### src/rtl/stim_seq_pkg.sv
// Shared types and constants for the stimulus/response sequencer.
// Holds the FSM state encoding and the fixed LFSR/MISR feedback tap masks.
package stim_seq_pkg;

    typedef enum logic [2:0] {
        ST_IDLE  = 3'd0,
        ST_LOAD  = 3'd1,
        ST_RUN   = 3'd2,
        ST_DRAIN = 3'd3,
        ST_DONE  = 3'd4
    } seq_state_e;

    // Feedback taps for a 50-bit stimulus LFSR: bits 49, 48, 23, 22
    localparam logic [49:0] LFSR_TAPS = 50'h3_0000_00C0_0000;

    // Feedback taps for a 30-bit response MISR: bits 29, 5, 3, 0
    localparam logic [29:0] MISR_TAPS = 30'h2000_0029;

    localparam int MAX_RESP_LAT = 7;

endpackage

### src/rtl/misr_accum.sv
// Multiple-input signature register: shifts left with XOR feedback from TAPS
// and folds din into the state on every enabled edge; clr wins over en.
module misr_accum
    import stim_seq_pkg::*;
#(
    parameter int             W    = 30,
    parameter logic [W-1:0]   TAPS = {W{1'b0}}
) (
    input  logic         clk,
    input  logic         rst_n,
    input  logic         clr,
    input  logic         en,
    input  logic [W-1:0] din,
    output logic [W-1:0] sig
);

    logic [W-1:0] sig_r;
    logic         fb_s;

    assign fb_s = ^(sig_r & TAPS);
    assign sig  = sig_r;

    // Signature state: cleared by reset or clr, otherwise folds din when en
    always_ff @(posedge clk or negedge rst_n) begin
        if (!rst_n) begin
            sig_r <= {W{1'b0}};
        end else if (clr) begin
            sig_r <= {W{1'b0}};
        end else if (en) begin
            sig_r <= {sig_r[W-2:0], fb_s} ^ din;
        end else begin
            sig_r <= sig_r;
        end
    end

endmodule

### src/rtl/stim_resp_sequencer.sv
// LFSR stimulus source plus MISR response compactor for a combinational DUT.
// Optional STIM_SIG_CMP_EN adds a golden-signature compare (golden_sig, pass).
module stim_resp_sequencer
    import stim_seq_pkg::*;
#(
    parameter int IN_W     = 50,
    parameter int OUT_W    = 30,
    parameter int NUM_VEC  = 256,
    parameter int RESP_LAT = 0
) (
    input  logic                             clk,
    input  logic                             rst_n,
    input  logic                             start,
    input  logic [IN_W-1:0]                  seed,
    output logic [IN_W-1:0]                  stim_o,
    output logic                             stim_valid,
    input  logic [OUT_W-1:0]                 resp_i,
    output logic                             busy,
    output logic                             done,
    output logic [$clog2(NUM_VEC+1)-1:0]     vec_count,
    output logic [OUT_W-1:0]                 signature
`ifdef STIM_SIG_CMP_EN
    ,
    input  logic [OUT_W-1:0]                 golden_sig,
    output logic                             pass
`endif
);

    localparam int               CW         = $clog2(NUM_VEC + 1);
    localparam int               DW         = $clog2(MAX_RESP_LAT + 1);
    localparam logic [CW-1:0]    VEC_LAST   = CW'(NUM_VEC - 1);
    localparam logic [CW-1:0]    VEC_MAX    = CW'(NUM_VEC);
    localparam logic [DW-1:0]    DRAIN_INIT = DW'(RESP_LAT - 1);
    localparam logic [IN_W-1:0]  LFSR_ONE   = {{(IN_W-1){1'b0}}, 1'b1};
    localparam logic [IN_W-1:0]  L_TAPS     = IN_W'(LFSR_TAPS);
    localparam logic [OUT_W-1:0] M_TAPS     = OUT_W'(MISR_TAPS);

    seq_state_e        state_r;
    logic [IN_W-1:0]   lfsr_r;
    logic              stim_valid_r;
    logic              busy_r;
    logic              done_r;
    logic [CW-1:0]     vec_count_r;
    logic [DW-1:0]     drain_cnt_r;
    logic              lfsr_fb_s;
    logic              resp_valid_s;
    logic              misr_clr_s;
    logic [OUT_W-1:0]  misr_sig_s;

    assign lfsr_fb_s  = ^(lfsr_r & L_TAPS);
    assign misr_clr_s = (state_r == ST_LOAD);

    assign stim_o     = lfsr_r;
    assign stim_valid = stim_valid_r;
    assign busy       = busy_r;
    assign done       = done_r;
    assign vec_count  = vec_count_r;
    assign signature  = misr_sig_s;

    // Sequencer FSM with LFSR, vector counter, drain timer and status flags
    always_ff @(posedge clk or negedge rst_n) begin
        if (!rst_n) begin
            state_r      <= ST_IDLE;
            lfsr_r       <= {IN_W{1'b0}};
            stim_valid_r <= 1'b0;
            busy_r       <= 1'b0;
            done_r       <= 1'b0;
            vec_count_r  <= {CW{1'b0}};
            drain_cnt_r  <= {DW{1'b0}};
        end else begin
            case (state_r)
                ST_IDLE, ST_DONE: begin
                    if (start) begin
                        state_r <= ST_LOAD;
                        busy_r  <= 1'b1;
                        done_r  <= 1'b0;
                    end
                end
                ST_LOAD: begin
                    // An all-zero LFSR would never leave zero, so substitute 1
                    lfsr_r       <= (seed == {IN_W{1'b0}}) ? LFSR_ONE : seed;
                    vec_count_r  <= {CW{1'b0}};
                    stim_valid_r <= 1'b1;
                    state_r      <= ST_RUN;
                end
                ST_RUN: begin
                    lfsr_r <= {lfsr_r[IN_W-2:0], lfsr_fb_s};
                    if (vec_count_r != VEC_MAX) begin
                        vec_count_r <= vec_count_r + CW'(1);
                    end
                    if (vec_count_r == VEC_LAST) begin
                        stim_valid_r <= 1'b0;
                        if (RESP_LAT > 0) begin
                            state_r     <= ST_DRAIN;
                            drain_cnt_r <= DRAIN_INIT;
                        end else begin
                            state_r <= ST_DONE;
                            busy_r  <= 1'b0;
                            done_r  <= 1'b1;
                        end
                    end
                end
                ST_DRAIN: begin
                    if (drain_cnt_r == {DW{1'b0}}) begin
                        state_r <= ST_DONE;
                        busy_r  <= 1'b0;
                        done_r  <= 1'b1;
                    end else begin
                        drain_cnt_r <= drain_cnt_r - DW'(1);
                    end
                end
                default: begin
                    state_r      <= ST_IDLE;
                    stim_valid_r <= 1'b0;
                    busy_r       <= 1'b0;
                    done_r       <= 1'b0;
                end
            endcase
        end
    end

    generate
        if (RESP_LAT == 0) begin : g_no_lat
            assign resp_valid_s = stim_valid_r;
        end else begin : g_lat
            logic [RESP_LAT-1:0] vpipe_r;

            // Delay line aligning stimulus valid with the returning response
            always_ff @(posedge clk or negedge rst_n) begin
                if (!rst_n) begin
                    vpipe_r <= {RESP_LAT{1'b0}};
                end else begin
                    vpipe_r <= (vpipe_r << 1) | RESP_LAT'(stim_valid_r);
                end
            end

            assign resp_valid_s = vpipe_r[RESP_LAT-1];
        end
    endgenerate

    misr_accum #(
        .W    (OUT_W),
        .TAPS (M_TAPS)
    ) u_misr (
        .clk   (clk),
        .rst_n (rst_n),
        .clr   (misr_clr_s),
        .en    (resp_valid_s),
        .din   (resp_i),
        .sig   (misr_sig_s)
    );

`ifdef STIM_SIG_CMP_EN
    logic             pass_r;
    logic             enter_done_s;
    logic [OUT_W-1:0] misr_next_s;

    // The last response is folded on the same edge that enters DONE, so the
    // compare looks at the MISR value that edge will produce.
    always_comb begin
        enter_done_s = 1'b0;
        misr_next_s  = misr_sig_s;
        if (((state_r == ST_RUN) && (vec_count_r == VEC_LAST) && (RESP_LAT == 0)) ||
            ((state_r == ST_DRAIN) && (drain_cnt_r == {DW{1'b0}}))) begin
            enter_done_s = 1'b1;
        end else begin
            enter_done_s = 1'b0;
        end
        if (resp_valid_s) begin
            misr_next_s = {misr_sig_s[OUT_W-2:0], ^(misr_sig_s & M_TAPS)} ^ resp_i;
        end else begin
            misr_next_s = misr_sig_s;
        end
    end

    // Golden-signature verdict, cleared at the start of every run
    always_ff @(posedge clk or negedge rst_n) begin
        if (!rst_n) begin
            pass_r <= 1'b0;
        end else if (state_r == ST_LOAD) begin
            pass_r <= 1'b0;
        end else if (enter_done_s) begin
            pass_r <= (misr_next_s == golden_sig);
        end else begin
            pass_r <= pass_r;
        end
    end

    assign pass = pass_r;
`endif

endmodule

### config.mk
export PLATFORM = asap7
export DESIGN_NAME = stim_resp_sequencer
export DESIGN_NICKNAME = d
export VERILOG_FILES = /design/src/rtl/stim_seq_pkg.sv /design/src/rtl/misr_accum.sv /design/src/rtl/stim_resp_sequencer.sv
export SDC_FILE = /design/constraint.sdc
export NUM_CORES = 1
export LEC_CHECK = 0
export BUFFER_PORTS_ARGS = -buffer_cell BUFx2_ASAP7_75t_R
export CAP_MARGIN = 20
export CELL_PAD_IN_SITES_DETAIL_PLACEMENT = 2
export CELL_PAD_IN_SITES_GLOBAL_PLACEMENT = 2
export CORE_ASPECT_RATIO = 0.75
export CORE_UTILIZATION = 34
export CORNER = BC
export DETAILED_ROUTE_END_ITERATION = 10
export PLACE_DENSITY_LB_ADDON = 0.1
export SLEW_MARGIN = 5
export SYNTH_ARGS = -nofsm -noshare
export SYNTH_HDL_FRONTEND = slang
export SYNTH_SLANG_ARGS = --single-unit
### constraint.sdc
# times in ps, capacitances in fF
create_clock -name clk -period 250 [get_ports clk]
set_clock_uncertainty 20 [all_clocks]
set_input_delay 25 -clock clk [delete_from_list [all_inputs] [get_ports clk]]
set_output_delay 25 -clock clk [all_outputs]
set_load 10 [all_outputs]
Word level (Yosys, flattened, before mapping) --
Index checks and enable logic that the tools add are counted.
Storage, ports and cells: RAM bits 0, output and inout port bits 92, bits of input ports 83, memory bits (read-only) 0, register bits after elaboration 98, memories 0, bits in latches 0
Cells by class: magnitude comparators 0, multiplexer cells 19, reductions and logical operators 14, bitwise operators 4, $add $sub $neg 2, div/mod/pow operators 0, multipliers 0, equality and inequality tests 10, shift operators 0
Operators with widths (count):
- one-hot mux 50 bit (2 select lines) | 1
- two-way mux 30 bit | 2
- zero test 50 bit | 1
- two-way mux 50 bit | 1
- XOR reduction 50 bit | 1
- XOR reduction 30 bit | 1
- bitwise XOR 30 bit | 1
- one-hot mux 9 bit (2 select lines) | 1
- one-hot mux 3 bit (4 select lines) | 1
- adder 9 x 1 -> 9 bit, second input constant | 1
- == test 9 x 8 -> 1 bit, second input constant | 1
- two-way mux 3 bit | 3
- two-way mux 9 bit | 1
- != test 9 bit, second input constant | 1
- != test 2 bit, second input constant | 4
- one-hot mux 1 bit (4 select lines) | 2
- == test 3 x 2 -> 1 bit, second input constant | 2
- zero test 3 bit | 2
- two-way mux 1 bit | 6
- AND reduction 2 bit | 3
- AND reduction 4 bit | 1
- nonzero test 2 bit | 2
- == test 3 x 1 -> 1 bit, second input constant | 1
- == test 3 bit, second input constant | 1
- other kinds (6) | 8

Logic depth before layout (Yosys ltp) --
Gate-level depths: netlist (run 1).
word-level depth 4, gate-level depth with buffers 7, gate-level depth less buffers 5

Hierarchy --
From an unflattened synthesis (run 1), not the netlist that was laid out.
Second synthesis, totals: cells, all modules 551, area total of the unflattened synthesis 80.277 µm²
Modules (own cells, without submodules):
- stim_resp_sequencer | cells an instance 386, instances 1, area each 55.244 µm²
- misr_accum | cells an instance 165, instances 1, area each 25.034 µm²

Worst setup path before layout (run 1) --
No wires, ideal clock.
kind flip-flop to flip-flop, start point register vec_count_r[3], in the netlist vec_count[3], end point register state_r[0], stages on the path, launching flop included 6, path buffers 0, period minus slack after synthesis 213.8 ps, path slack 36.2 ps, data arrival time 178.9 ps, setup time 14.9 ps, required time 215.1 ps, path through DFFASRHQNx1 -> INVx1 -> AND5x1 -> OA222x2 -> NAND2x1 -> NAND2x1
On the way: longest elaborated chain between the ends 3
Ends and longest elaborated chain:
- start: declaration | RTL line stim_resp_sequencer.sv:43 | logic [CW-1:0] vec_count_r;
- start signal: assignment | RTL line stim_resp_sequencer.sv:68 | vec_count_r <= {CW{1'b0}};
- start signal: assignment | RTL line stim_resp_sequencer.sv:82 | vec_count_r <= {CW{1'b0}};
- start signal: assignment | RTL line stim_resp_sequencer.sv:89 | vec_count_r <= vec_count_r + CW'(1);
- == test 9 x 8 -> 1 bit | RTL line stim_resp_sequencer.sv:91 | if (vec_count_r == VEC_LAST) begin
- != test 2 bit (no line)
- AND reduction 3 bit (no line)
- end signal: assignment | RTL line stim_resp_sequencer.sv:94 | state_r <= ST_DRAIN;
- end signal: assignment | RTL line stim_resp_sequencer.sv:97 | state_r <= ST_DONE;
- end signal: assignment | RTL line stim_resp_sequencer.sv:105 | state_r <= ST_DONE;
- end: declaration | RTL line stim_resp_sequencer.sv:38 | seq_state_e state_r;
Every way passes these cells. A chain may end at the register's enable or synchronous reset.

Worst setup path after layout (run 1) --
start point register state_r[1], end point register lfsr_r[0], in the netlist stim_o[0]
On the way: longest elaborated chain between the ends 2, elaborated cells between the ends (all ways) 4
Ends and longest elaborated chain:
- start signal: assignment | RTL line stim_resp_sequencer.sv:63 | state_r <= ST_IDLE;
- start signal: assignment | RTL line stim_resp_sequencer.sv:74 | state_r <= ST_LOAD;
- start signal: assignment | RTL line stim_resp_sequencer.sv:84 | state_r <= ST_RUN;
- == test 3 x 2 -> 1 bit or == test 3 x 1 -> 1 bit (tied branches) | RTL line stim_resp_sequencer.sv:71 | case (state_r)
- one-hot mux 50 bit (2 select lines) or nonzero test 2 bit (tied branches)
- end signal: assignment | RTL line stim_resp_sequencer.sv:64 | lfsr_r <= {IN_W{1'b0}};
- end signal: assignment | RTL line stim_resp_sequencer.sv:81 | lfsr_r <= (seed == {IN_W{1'b0}}) ? LFSR_ONE : seed;
- end signal: assignment | RTL line stim_resp_sequencer.sv:87 | lfsr_r <= {lfsr_r[IN_W-2:0], lfsr_fb_s};
- end: declaration | RTL line stim_resp_sequencer.sv:39 | logic [IN_W-1:0] lfsr_r;
Several ways; a longest one is shown, not always the timed one.

==> flow_summary.ini, run 1 <==
[yosys]
synth_seq_cells = 98
yosysWarningCount = 1
synthCells = 563
synth_area_um2 = 79.9
async_flop_share_pct = 100
ys.flop_type = DFFASRHQNx1
yosysSeqAreaShare_pct = 46.5
syn_area_per_cell_um2 = 0.142
ys_types = 34

[global_routing]
grt_usage_pct = 9.11
grt-ovfl-total = 0
grt_max_degree = 57
grt_pass1_vias = 6577
grt_pass1_wl_um = 3460

[power_and_ir_drop]
p_clk_share_pct = 7.2
intPower_uw = 2310
seq_power_share_pct = 26.6
p_switching_uw = 2240
pwr_density_cell_mw_per_mm2 = 42200
p_leak_uw = 0.0545
switching_share_pct = 49.3
ir_worst_vdd_mv = 6.20
pwr-share-comb_pct = 66.2

[timing]
period_share_pct = 93.9
drv_slew = 0
min_period_ps = 235
max_freq_mhz = 4260
rsz0062_at_grt = false
setup_viol = 0
relSlewSlack_pct = 59.3
setup_tns_ps = 0
final-hold-violation-count = 0
worst_pin_slew_ps = 130

[critical_path]
crit_chain = INVx2, AND3x1, BUFx6f, AO22x1, AOI21x1, BUFx2
max_stage_delay_ps = 58
worst-setup-path-type = flip-flop to flip-flop
r2r_start = state_r[1]
crit_path_start_kind = flip-flop
required_ps = 267
cp_max_fo = 54
crit_arrival_ps = 252
r2r_cells = 6
cp_num_buf_inv = 3
crit_family = flip-flops
crit_path_end_kind = flip-flop
timing.rr.end = stim_o[0]
rrSetupSlack_ps = 15
crit_slowest_cell = DFFASRHQNx1

[floorplanning]
die_x_um = 19.7
ios = 175
core_um2 = 229
dieArea_um2 = 301
dieHeight_um = 15.3
num_rows = 48
initial_core_util_pct = 34.9

[detailed_routing]
vias_per_cell = 6.37
drt_iter0_markers = 120
drc = 0
ant_nets = 0
dr.pass1.iters = 4
wl_um = 2250
wl_per_cell_um = 2.17
vias = 6604

[run]
maxCapViolations = 0

[finish]
syn_to_final_growth_pct = 35.1
final_cell_mix = BUFx2, DFFASRHQNx1, TIEHIx1
fin_nets = 1019
drive_above_1_share_pct = 48.5
diodes = 0
fin_cells = 1037
layout_commonest_cell = BUFx2

[worst_hold_path]
min_from = seed[34]
whs_path_depth = 5
hold-path-endpoint = stim_o[0]
hold_class = input port to flip-flop

[place]
dp_cells = 909
gp_congestion = 0.563
portBuffers = 174
place_hpwl_um = 1530

[clock_network]
clockBufferDepth = 2
clk_pin_slew_ps = 23
cts_resized = 0
htree_levels = 3
cts_root_buf = BUFx4
cts_made_buffers = 9
cts_tree = built
clk_latency_ps = 50
clock_sinks = 98

[status]
status = completed
==> synthesized netlist by cell type (3+ instances only) <==
library cell	n	area [µm²]
OA211x2	30	3.50
AO22x1	22	2.89
AOI21x1	31	3.62
AND3x1	12	1.05
OAI21x1	8	0.933
AO21x1	56	4.90
OR5x1	5	0.583
AND2x2	64	5.60
INVx1	96	4.20
OR3x1	6	0.525
OR4x1	10	1.02
NAND2x1	33	2.89
BUFx3	7	0.612
NOR2x1	6	0.525
BUFx6f	3	0.437
DFFASRHQNx1	98	37.1
XNOR2x2	36	5.77
BUFx2	21	1.53
==> power by group through the flow <==
stage	clock, µW	combinational, µW	sequential [µW]
2_1_floorplan	0	2540	1180
3_3_place_gp	0	2940	1230
3_5_place_dp	0	2970	1230
4_1_cts	334	3020	1210
5_1_grt	349	3130	1230
6_report	326	3020	1210
==> registers in the layout, summed over array words and instances, names as in the netlist <==
signal       flops
stim_o          50
vec_count        9
u_misr.sig      30
stim_valid       1
done             1
state_r          3
drain_cnt_r      3
busy             1
==> metrics by stage <==
stage	power, µW	util, %	area [µm²]	setup slack (ps)	hold slack, ps
after floorplan	3720	-	84.1	36.2	-11.9
after global placement	4170	42.9	98.2	25.5	9.75
after detailed placement	4200	42.9	98.2	26.7	9.65
after CTS	4570	47.1	108	16.0	0.835
after global routing	4710	47.1	108	8.90	0.992
final	4560	47.1	108	15.1	2.97
==> routing by layer <==
metal / vias to the layer above / global-route usage (%) / routed length (µm)
M1: 2481 / - / -
M7: - / 0 / 0
M6: 0 / 0 / 0
M4: 101 / 2.88 / 155
M3: 326 / 18.7 / 1080
M2: 3696 / 20.6 / 931
M5: 0 / 2.05 / 84
==> what timing repair did <==
item / CTS / global route
hold buffers: 112 / 0
setup buffers: 0 / 0
hold endpoints to repair: 152 / 0
==> how the worst max path moves through the flow <==
stage / cells after the start / to / slack (ps) / start
2_1_floorplan: 5 / state_r[0] / 36 / vec_count[3]
3_3_place_gp: 6 / stim_o[0] / 26 / seed[49]
3_5_place_dp: 6 / stim_o[0] / 27 / seed[49]
4_1_cts: 6 / state_r[1] / 16 / state_r[0]
5_1_grt: 6 / state_r[1] / 9 / state_r[0]
6_report: 6 / stim_o[0] / 15 / state_r[1]
==> worst reg2reg max path, stage delays in order, from the launching register on <==
cell and delay, ps:
DFFASRHQNx1 58, INVx2 15, AND3x1 18, BUFx6f 28, AO22x1 59, AOI21x1 10
BUFx2 14
==> logic make-up (layout without fill, tap and decap cells) <==
logic type                count (synthesis)  count (layout)  synth area share (%)
and+or+nand+nor                         145             145                  16.6
other                                     1              98                0.0548
AOI/OAI and AO/OA                       152             152                  20.6
xor gates and xnor gates                 37              37                  7.43
buffers and inverters                   130             411                  8.82
DFF                                      98              98                  46.5
==> area by class of cell <==
class,instances,area [µm²]
Multi-Input combinational cell,334,35.6
Clock inverter,4,0.321
Sequential cell,98,37.1
Tie cell,98,4.29
Inverter,98,4.34
Clock buffer,12,1.24
Fill cell,1631,121
Timing Repair Buffer,297,22.1
Tap cell,96,2.80
Power figures use the tool's default switching activity.
==> inputs of run 2 (changes only) <==
--- a/config.mk
+++ b/config.mk
@@ -7,14 +7,15 @@
 export LEC_CHECK = 0
 export BUFFER_PORTS_ARGS = -buffer_cell BUFx2_ASAP7_75t_R
 export CAP_MARGIN = 20
-export CELL_PAD_IN_SITES_DETAIL_PLACEMENT = 2
-export CELL_PAD_IN_SITES_GLOBAL_PLACEMENT = 2
 export CORE_ASPECT_RATIO = 0.75
-export CORE_UTILIZATION = 34
+export CORE_UTILIZATION = 50
 export CORNER = BC
 export DETAILED_ROUTE_END_ITERATION = 10
 export PLACE_DENSITY_LB_ADDON = 0.1
 export SLEW_MARGIN = 5
 export SYNTH_ARGS = -nofsm -noshare
 export SYNTH_HDL_FRONTEND = slang
+export SYNTH_HIERARCHICAL = 1
+export SYNTH_MINIMUM_KEEP_SIZE = 0
 export SYNTH_SLANG_ARGS = --single-unit
+export TNS_END_PERCENT = 50
==> flow_summary.ini, run 2 <==
[floorplanning]
die_x_um = 16.6
ios = 175
dieHeight_um = 13.0
dieArea_um2 = 216
core_um2 = 157
initial_core_util_pct = 51.0
num_rows = 40

[finish]
final_cell_mix = BUFx2, DFFASRHQNx1, TIEHIx1
fin_cells = 1036
drive_above_1_share_pct = 48.7
largest_reg_flops = 50
diodes = 0
fin_nets = 1037
layout_commonest_cell = BUFx2
syn_to_final_growth_pct = 36.0

[clock_network]
clk_latency_ps = 49
htree_levels = 3
clock_sinks = 98
cts_tree = built
cts_root_buf = BUFx4
cts_made_buffers = 9
clk_pin_slew_ps = 19
cts_resized = 0
clockBufferDepth = 2

[timing]
hold_ws_ps = 2.64
worst_pin_slew_ps = 114
setup_tns_ps = 0
min_period_ps = 236
relSlewSlack_pct = 64.5
timing.final.ws_setup_ps = 14.3
drv_slew = 0
setup_viol = 0
rsz0062_at_grt = false
final-hold-violation-count = 0
period_share_pct = 94.3
max_freq_mhz = 4240

[critical_path]
crit_arrival_ps = 191
worst-setup-path-type = flip-flop to primary output
required_ps = 205
r2r_start = state_r[0]
cp_max_fo = 58
crit_slowest_cell = DFFASRHQNx1
timing.rr.end = stim_o[12]
crit_family = buffers and inverters
max_stage_delay_ps = 44
rrSetupSlack_ps = 19
cp_num_buf_inv = 3
crit_path_start = stim_valid
crit_chain = INVx2, BUFx6f, BUFx2
r2r_cells = 5
crit_path_start_kind = flip-flop
path_depth = 3
cp-endpoint = stim_valid
crit_path_end_kind = primary output

[detailed_routing]
dr.pass1.iters = 4
ant_nets = 0
wl_m3_um = 922
wl_per_cell_um = 1.85
drc = 0
wl_m4_um = 207
drt_iter0_markers = 209
wl_um = 1920
vias_per_cell = 6.54
wirelength_m2_um = 693
vias = 6776

[global_routing]
grt_pass1_vias = 6519
use_m4_pct = 3.20
grt-ovfl-total = 0
grt_max_degree = 59
grt_use_m3_pct = 21.9
use_m2_pct = 25.0
grt.busiest_layer = M2
grt_usage_pct = 10.9
grt_pass1_wl_um = 3060

[yosys]
netlist_top_cells_count = DFFASRHQNx1, INVx1, OA211x2
yosysTopAreaCellShare_pct = 46.3
synthCells = 551
async_flop_share_pct = 100
syn_area_per_cell_um2 = 0.146
ys_top_cells_by_area = DFFASRHQNx1, OA211x2, NAND2x1, AOI21x1, XOR2x2
yosysWarningCount = 33
synth_seq_cells = 98
yosysSeqAreaShare_pct = 46.3
ys.flop_type = DFFASRHQNx1
ys_types = 32
yosysTopAreaCell = DFFASRHQNx1
synth_area_um2 = 80.3

[power_and_ir_drop]
p_leak_uw = 0.0546
pwr_density_cell_mw_per_mm2 = 41200
p_total_uw = 4500
ir_worst_vdd_mv = 16.4

[place]
place_hpwl_um = 1350
gp_congestion = 0.583
dp_cells = 884
portBuffers = 174
dp_slack_ps = 28.9

[status]
status = completed

[run]
maxCapViolations = 0

[worst_hold_path]
hold_class = input port to flip-flop
-- run 2: cell count changes after synthesis, sizes merged, moves of 2 or more --
cell | before | now
AND2 | 64 | 5
OA211 | 30 | 75
AO21 | 58 | 14
NAND2 | 33 | 75
XNOR2 | 36 | 6
XOR2 | 1 | 31
AO22 | 22 | 1
AOI21 | 31 | 47
AO32 | 0 | 5
AND4 | 1 | 3
INV | 98 | 100
OR2 | 2 | 4
-- run 2: worst min-delay path, stage by stage --
cell,delay (ps)
BUFx2,10
BUFx2,12
BUFx2,13
AND3x1,12
INVx1,6
OAI21x1,5
-- run 2: worst min-delay path by stage --
stage           from    to  slack (ps)  cells past startpoint
2_1_floorplan  rst_n  busy         -12                      0
3_3_place_gp    busy  busy          18                      1
3_5_place_dp    done  done          18                      1
4_1_cts        start  busy        0.08                      6
5_1_grt        start  busy           2                      6
6_report       start  busy           3                      6
-- run 2: repair_timing --
action | CTS | global route
endpoints found under the setup margin | 0 | 0
setup buffers | 0 | 0
endpoints found under the hold margin | 114 | 0
hold buffers | 139 | 0
-- run 2: report_power, final --
group / internal (µW) / switching, µW
Clock: 111 / 191
Combinational: 1120 / 1810
Sequential: 1000 / 261
Total: 2230 / 2260
-- run 2: cell type report --
| type | instances | area (µm²) |
|---|---|---|
| Fill cell | 858 | 48.3 |
| Clock buffer | 10 | 1.09 |
| Clock inverter | 3 | 0.219 |
| Sequential cell | 98 | 37.1 |
| Inverter | 100 | 4.42 |
| Tie cell | 98 | 4.29 |
| Timing Repair Buffer | 329 | 24.5 |
| Multi-Input combinational cell | 318 | 35.2 |
| Tap cell | 80 | 2.33 |
-- run 2: logic make-up (layout without fill, tap and decap cells) --
| logic type | Yosys count | after routing | share of synthesized area [%] |
|---|---|---|---|
| AO/OA/AOI/OAI | 152 | 152 | 21.7 |
| buffers and inverters | 133 | 442 | 9.81 |
| AND/OR/NAND/NOR | 129 | 129 | 14.7 |
| flip-flops | 98 | 98 | 46.3 |
| XOR/XNOR | 37 | 37 | 7.45 |
| other | 2 | 98 | 0.109 |
-- run 2: metal layers --
metal,part of all wire (%),up-vias
M1,-,2525
M2,36,3627
M3,48,502
M4,11,120
M5,4.9,2
M6,0,0
M7,0,-
-- run 2: stage by stage --
stage / util [%] / instance area [µm²]
4_1_cts: 69.3 / 109
3_3_place_gp: 62.1 / 97.7
2_1_floorplan: - / 84.5
5_1_grt: 69.3 / 109
3_5_place_dp: 62.1 / 97.7
6_report: 69.3 / 109
